**config.mk**
```make
export PLATFORM = asap7
export DESIGN_NAME = rgb_modulate_pipe
export DESIGN_NICKNAME = d
export VERILOG_FILES = /design/src/rtl/rgb_modulate_pipe.sv
export SDC_FILE = /design/constraint.sdc
export NUM_CORES = 1
export LEC_CHECK = 0
export ABC_AREA = 1
export BUFFER_PORTS_ARGS = -buffer_cell BUFx2_ASAP7_75t_R
export CORE_MARGIN = 2.5
export CORE_UTILIZATION = 45
export CORNER = WC
export DETAILED_ROUTE_END_ITERATION = 8
export GPL_TIMING_DRIVEN = 0
export PLACE_DENSITY = 0.61
export SLEW_MARGIN = 20
export SYNTH_ARGS = -nofsm -noshare
export SYNTH_HDL_FRONTEND = slang
export SYNTH_SLANG_ARGS = --single-unit
export TNS_END_PERCENT = 20
```
**constraint.sdc**
```tcl
# times in ps, capacitances in fF
create_clock -name clk -period 1825 [get_ports clk]
set_input_delay 273.75 -clock clk [delete_from_list [all_inputs] [get_ports clk]]
set_output_delay 273.75 -clock clk [all_outputs]
set_load 1 [all_outputs]
```
**src/rtl/rgb_modulate_pipe.sv**
```systemverilog
// -----------------------------------------------------------------------------
// rgb_modulate_pipe
//
// Multi-channel colour modulator for the shading path. Each beat combines a
// per-channel colour operand `a` with a modulating operand `b` (texture sample
// or light intensity) under a per-beat mode. The path is a STAGES-deep pipeline
// with valid/ready handshakes on both sides. Empty stages fill even while the
// output is stalled.
//
// Parameters
//   CH      number of colour channels processed in parallel (1..4)
//   W       component width in bits (4..16)
//   STAGES  pipeline depth in register stages (1..4). This is the no-stall latency.
//
// Ports
//   clk        clock; all state changes on the rising edge
//   rst_n      asynchronous active-low reset
//   in_valid   input beat present
//   in_ready   block accepts the beat this cycle (combinational from out_ready)
//   in_mode    0 MUL_TRUNC, 1 MUL_NORM, 2 ADD_SAT, 3 PASS_A
//   in_a       operand A, channel k at bits [k*W +: W]
//   in_b       operand B, same packing
//   out_valid  result beat present
//   out_ready  downstream accepts the result
//   out_data   result, same packing
//   out_sat    per-channel flag: ADD_SAT clipped this channel
//
// Optional feature (macro RGB_MOD_STATS_EN)
//   When defined, two more outputs are present. Both reset to 0 and wrap modulo 2^32.
//   stat_beats  count of output transfers
//   stat_sat    count of output transfers with any out_sat bit set
// -----------------------------------------------------------------------------
module rgb_modulate_pipe #(
    parameter int CH     = 3,
    parameter int W      = 8,
    parameter int STAGES = 2
) (
    input  logic            clk,
    input  logic            rst_n,
    input  logic            in_valid,
    output logic            in_ready,
    input  logic [1:0]      in_mode,
    input  logic [CH*W-1:0] in_a,
    input  logic [CH*W-1:0] in_b,
    output logic            out_valid,
    input  logic            out_ready,
    output logic [CH*W-1:0] out_data,
    output logic [CH-1:0]   out_sat
`ifdef RGB_MOD_STATS_EN
    ,
    output logic [31:0]     stat_beats,
    output logic [31:0]     stat_sat
`endif
);

    localparam int LAST = STAGES - 1;
    // Rounding constant for MUL_NORM: 2^(W-1).
    localparam logic [2*W-1:0] HALF = (2*W)'(1) << (W - 1);

    typedef enum logic [1:0] {
        MODE_MUL_TRUNC = 2'd0,
        MODE_MUL_NORM  = 2'd1,
        MODE_ADD_SAT   = 2'd2,
        MODE_PASS_A    = 2'd3
    } mode_e;

    // Stage payload after the multiply. The full product, the full sum and the
    // raw A operand are carried so that any mode can resolve later.
    typedef struct packed {
        mode_e                   mode;
        logic [CH-1:0][2*W-1:0]  prod;
        logic [CH-1:0][W:0]      sum;
        logic [CH-1:0][W-1:0]    a;
    } raw_t;

    // Final per-beat result as presented on the output.
    typedef struct packed {
        logic [CH-1:0][W-1:0] data;
        logic [CH-1:0]        sat;
    } res_t;

    function automatic raw_t make_raw(input logic [1:0]      mode,
                                      input logic [CH*W-1:0] a,
                                      input logic [CH*W-1:0] b);
        raw_t r;
        r.mode = mode_e'(mode);
        for (int k = 0; k < CH; k++) begin
            r.prod[k] = (2*W)'(a[k*W +: W]) * (2*W)'(b[k*W +: W]);
            r.sum[k]  = (W+1)'(a[k*W +: W]) + (W+1)'(b[k*W +: W]);
            r.a[k]    = a[k*W +: W];
        end
        return r;
    endfunction

    function automatic res_t finish(input raw_t r);
        res_t             o;
        logic [2*W-1:0]   norm;
        o = '0;
        for (int k = 0; k < CH; k++) begin
            // The sum cannot exceed 2^(2W) - 2^(W-1) - 1, so 2W bits are enough.
            norm = r.prod[k] + (r.prod[k] >> W) + HALF;
            case (r.mode)
                MODE_MUL_TRUNC: o.data[k] = r.prod[k][2*W-1:W];
                MODE_MUL_NORM:  o.data[k] = W'(norm >> W);
                MODE_ADD_SAT: begin
                    if (r.sum[k][W]) begin
                        o.data[k] = '1;
                        o.sat[k]  = 1'b1;
                    end else begin
                        o.data[k] = r.sum[k][W-1:0];
                    end
                end
                default:        o.data[k] = r.a[k];   // MODE_PASS_A
            endcase
        end
        return o;
    endfunction

    // -------------------------------------------------------------------------
    // Handshake / stall chain
    // -------------------------------------------------------------------------
    logic [STAGES-1:0] valid_q;
    logic [STAGES-1:0] en;          // stage i loads this cycle
    logic [STAGES-1:0] feed_valid;  // valid bit arriving at stage i

    // Stage i can load unless it and every stage after it are full and the
    // output is stalled. Writing the rule in this closed form avoids a
    // self-referencing chain through en[].
    always_comb begin
        // NOTE: give every always_comb output a default first. A path that
        // leaves it unassigned would infer a latch.
        en = '0;
        for (int i = 0; i < STAGES; i++) begin
            en[i] = out_ready |
                    ~(&(valid_q | ((STAGES'(1) << i) - STAGES'(1))));
        end
    end

    assign feed_valid = (valid_q << 1) | STAGES'(in_valid);
    assign in_ready   = en[0];
    assign out_valid  = valid_q[LAST];

    always_ff @(posedge clk or negedge rst_n) begin
        if (!rst_n) begin
            valid_q <= '0;
        end else begin
            // NOTE: sequential state uses non-blocking assignments. Every stage
            // then reads its neighbour's value from before the clock edge.
            for (int i = 0; i < STAGES; i++) begin
                if (en[i]) valid_q[i] <= feed_valid[i];
            end
        end
    end

    // -------------------------------------------------------------------------
    // Datapath registers
    // -------------------------------------------------------------------------
    generate
        if (STAGES == 1) begin : g_single
            res_t res_q;

            always_ff @(posedge clk or negedge rst_n) begin
                if (!rst_n) begin
                    // NOTE: the data registers are reset along with the valid
                    // bits so that out_data and out_sat read 0 out of reset.
                    // These are a few pipeline flops, not a memory array.
                    res_q <= '0;
                end else if (en[0] && in_valid) begin
                    res_q <= finish(make_raw(in_mode, in_a, in_b));
                end
            end

            assign out_data = res_q.data;
            assign out_sat  = res_q.sat;
        end else begin : g_multi
            // raw_q[0] holds the product. Any further raw stages are pure delay.
            raw_t raw_q [STAGES-1];
            res_t res_q;

            always_ff @(posedge clk or negedge rst_n) begin
                if (!rst_n) begin
                    for (int i = 0; i < STAGES - 1; i++) raw_q[i] <= '0;
                end else begin
                    if (en[0] && feed_valid[0])
                        raw_q[0] <= make_raw(in_mode, in_a, in_b);
                    for (int i = 1; i < STAGES - 1; i++) begin
                        if (en[i] && feed_valid[i]) raw_q[i] <= raw_q[i-1];
                    end
                end
            end

            // Rounding, mode select and saturation resolve entering the last stage.
            always_ff @(posedge clk or negedge rst_n) begin
                if (!rst_n) begin
                    res_q <= '0;
                end else if (en[LAST] && feed_valid[LAST]) begin
                    res_q <= finish(raw_q[STAGES-2]);
                end
            end

            assign out_data = res_q.data;
            assign out_sat  = res_q.sat;
        end
    endgenerate

    // -------------------------------------------------------------------------
    // Optional output statistics
    // -------------------------------------------------------------------------
`ifdef RGB_MOD_STATS_EN
    always_ff @(posedge clk or negedge rst_n) begin
        if (!rst_n) begin
            stat_beats <= '0;
            stat_sat   <= '0;
        end else if (out_valid && out_ready) begin
            stat_beats <= stat_beats + 32'd1;
            if (|out_sat) stat_sat <= stat_sat + 32'd1;
        end
    end
`else
    // This build has no statistics counters.
`endif

endmodule

```
==> impl_metrics.env <==
export IMPL_run_status="finished clean"
export IMPL_ys_ff_latch=130
export IMPL_wl_mm=4.66
export IMPL_worst_ir_drop_on_vdd_v=0.000810
export IMPL_report_final_setup_viol=0
export IMPL_global_route_overflow_total=0
export IMPL_grt_setup_unrepaired="no"
export IMPL_cts_resized_gates=0
export IMPL_power_density_relative_to_cell_area_mw_per_mm2=1930
export IMPL_routedWlPerCell_um=2.26
export IMPL_global_route_peak_usage_layer="M2"
export IMPL_timing_critical_path_max_delay_family="adder cells"
export IMPL_end_kind="flip-flop"
export IMPL_worst_skew_pair_late_latency_ps=126
export IMPL_tns_ps=0
export IMPL_synth_sequential_area_ratio=0.243
export IMPL_worst_margin_slew_ps=189
export IMPL_clk_pin_slew_ps=22
export IMPL_yosys_warnings=1
export IMPL_r2r_slack_ps=1027
export IMPL_first_global_vias=13600
export IMPL_tritoncts="built"
export IMPL_groute_usage_overall=0.0817
export IMPL_r2r_end="out_data[14]$_DFFE_PN0P_"
export IMPL_cts_sinks=130
export IMPL_max_capacitance_violation_total=0
export IMPL_final_min_clock_period_ps=1086
export IMPL_grt_pass1_wl_mm=7.32
export IMPL_initial_core_util=0.461
export IMPL_tritoncts_num_buffers=17
export IMPL_syn_instance_count=1667
export IMPL_ant_nets=0
export IMPL_initialDrtViolationCount=363
export IMPL_die_width_um=26.2
export IMPL_number_of_cells_on_the_worst_hold_path=1
export IMPL_worst_setup_path_start_kind="input pin"
export IMPL_synth_cell_area_sq_um=203
export IMPL_worst_ep_arrival_time_ps=1173
export IMPL_drive_above_1_share=0.302
export IMPL_maxClockFrequency_mhz=921
export IMPL_critical_path_slowest_cell="FAx1_ASAP7_75t_R"
export IMPL_placeableCoreArea_sq_um=440
export IMPL_holdPathEnd="g_multi.raw_q[42]$_DFFE_PN0P_"
export IMPL_grt_max_degree=56
export IMPL_htree_levels=4
export IMPL_ios=83
export IMPL_fin_nets=2069
export IMPL_finClkSkew_ps=7.64
export IMPL_holdCritPathClass="flip-flop to flip-flop"
export IMPL_fp_dieH_um=26.2
export IMPL_globalRoutem3Util=0.161
export IMPL_synth_cell_type_count=42
export IMPL_finalHoldViolCount=0
export IMPL_clockRootBuffer="BUFx4_ASAP7_75t_R"
export IMPL_finalCritPeriodShare=0.595
export IMPL_die_area_sq_um=688
export IMPL_detail_route_drc_violations=0
export IMPL_ys_flop_type="DFFASRHQNx1_ASAP7_75t_R"
export IMPL_path_cells="BUFx2, BUFx2, AND2x2, XOR2x2, AO32x1, BUFx2, FAx1, INVx1, FAx1, INVx1, FAx1, XNOR2x2, OAI21x1, AOI21x1, OAI21x1, OAI21x1, INVx1, OAI21x1, AOI21x1, OAI21x1, NAND2x2"
export IMPL_worstReg2RegStart="g_multi.raw_q[75]$_DFFE_PN0P_"
export IMPL_report_final_slew_viol_count=0
export IMPL_path_buf_inv=6
export IMPL_cts_root_to_sink_buffers=2
export IMPL_total_iterations_of_the_first_detailed_routing_run=6
export IMPL_globalRoutem4Util=0.0230
export IMPL_cellLeakagePower_nw=2090
export IMPL_worst_r2r_cell_count=19
export IMPL_port_buffers=77
export IMPL_routabilityCongestion=0.566
export IMPL_antennaDiodeCount=0
export IMPL_place_hpwl_mm=3.84
export IMPL_areaGrowthSynthToFinish_pct=10.8
export IMPL_avgViaCountPerCell=7.02
export IMPL_num_vias=14500
export IMPL_pre_cts_ws_ps=617
export IMPL_slew_limit_headroom=0.409
export IMPL_cp_max_fo=10
export IMPL_async_reset_ff_frac=1.00
export IMPL_worst_setup_path_type="input pin to flip-flop"
export IMPL_setup_ws_ps=739
export IMPL_worst_path_most_repeated_cell="OAI21x1_ASAP7_75t_R"
export IMPL_postCtsSetupBuffers=0
export IMPL_std_cell_rows=77
export IMPL_hold_start="g_multi.raw_q[42]$_DFFE_PN0P_"
export IMPL_avgSynthCellArea_sq_um=0.122
export IMPL_cp_data_required_time_ps=1912
export IMPL_m2_usage_in_global_routing=0.198
export IMPL_timing_critical_path_slowest_cell_delay_ps=103
export IMPL_cts_hold_buf=0
==> final cells by class <==
class | instances | area [sq um]
repair buffers | 79 | 6.47
inverters | 286 | 12.6
clock buffers | 23 | 4.53
fillers | 2396 | 215
tie cells | 130 | 5.69
multi-input cells | 1154 | 133
flip-flops and latches | 130 | 49.3
plain buffers | 96 | 7.64
well taps | 154 | 4.49
clock inverters | 9 | 0.802
==> cells in the mapped netlist (all sizes together) (41+ instances only) <==
cell | number | area share
INV | 286 | 0.062
FA | 121 | 0.12
OA21 | 41 | 0.021
DFFASRHQN | 130 | 0.24
OAI21 | 68 | 0.039
AOI21 | 60 | 0.034
AO21 | 121 | 0.052
NOR2 | 131 | 0.056
XOR2 | 92 | 0.073
NAND2 | 149 | 0.067
BUF | 96 | 0.038
AND2 | 171 | 0.075
==> flip-flops by register name (all words and copies together) (netlist names) <==
| register | cells |
|---|---|
| g_multi.raw_q | 101 |
| out_data | 24 |
| out_sat | 3 |
| valid_q | 2 |
==> per-stage QoR <==
step           hold WS, ps  instances  area, sq um  utilization  total power, mW
6_report              84.2       2061          225        0.511            0.433
5_1_grt               85.9       2061          225        0.511            0.452
4_1_cts               83.0       2061          225        0.511            0.435
3_5_place_dp          83.1       2029          220        0.499            0.364
3_3_place_gp          83.0       2027          219        0.497            0.362
2_1_floorplan         77.6       1796          209            -            0.327
==> power breakdown <==
part	switching (mW)	internal, mW
Clock	0.0287	0.0422
Combinational	0.135	0.120
Sequential	0.0193	0.0861
Total	0.183	0.248
==> metal layers <==
| metal | part of all wire | routed length, um |
|---|---|---|
| M7 | 0 | 0 |
| M6 | 0 | 0 |
| M5 | 0.023 | 105 |
| M4 | 0.099 | 459 |
| M3 | 0.48 | 2240 |
| M2 | 0.40 | 1850 |
==> cell families (layout without fill, tap and decap cells) <==
| family | after synthesis | after routing | synth area share |
|---|---|---|---|
| adder cells (fa/ha/maj) | 128 | 128 | 0.126 |
| flip-flops | 130 | 130 | 0.243 |
| buffers and inverters | 382 | 493 | 0.0996 |
| AND/OR/NAND/NOR | 548 | 548 | 0.243 |
| AO/OA/AOI/OAI | 366 | 366 | 0.199 |
| XOR/XNOR | 112 | 112 | 0.0889 |
| other | 1 | 130 | 0.000216 |
==> placed cells by master, fill, tap and decap left out, types with 19 or more instances in the layout <==
master,count
OAI21x1_ASAP7_75t_R,68
TIEHIx1_ASAP7_75t_R,130
FAx1_ASAP7_75t_R,121
NOR2x1_ASAP7_75t_R,131
AO21x1_ASAP7_75t_R,120
XNOR2x2_ASAP7_75t_R,19
DFFASRHQNx1_ASAP7_75t_R,130
OA21x2_ASAP7_75t_R,41
AND2x2_ASAP7_75t_R,167
AND3x1_ASAP7_75t_R,22
XOR2x2_ASAP7_75t_R,88
INVx1_ASAP7_75t_R,281
BUFx10_ASAP7_75t_R,20
BUFx2_ASAP7_75t_R,162
AOI21x1_ASAP7_75t_R,60
NAND2x1_ASAP7_75t_R,141
OR3x1_ASAP7_75t_R,40
AOI22x1_ASAP7_75t_R,27
==> worst max path at each step <==
| stage | to | from | depth (start not counted) | slack (ps) |
|---|---|---|---|---|
| finish | g_multi.raw_q[97]$_DFFE_PN0P_ | in_a[17] | 21 | 739 |
| global route | g_multi.raw_q[97]$_DFFE_PN0P_ | in_a[17] | 21 | 710 |
| CTS | g_multi.raw_q[97]$_DFFE_PN0P_ | in_a[17] | 21 | 744 |
| detailed placement | g_multi.raw_q[97]$_DFFE_PN0P_ | in_a[17] | 21 | 617 |
| global placement | g_multi.raw_q[97]$_DFFE_PN0P_ | in_a[17] | 21 | 630 |
| floorplan | g_multi.raw_q[97]$_DFFE_PN0P_ | in_a[17] | 20 | 731 |
No activity file was read; power rests on OpenSTA's default activity.
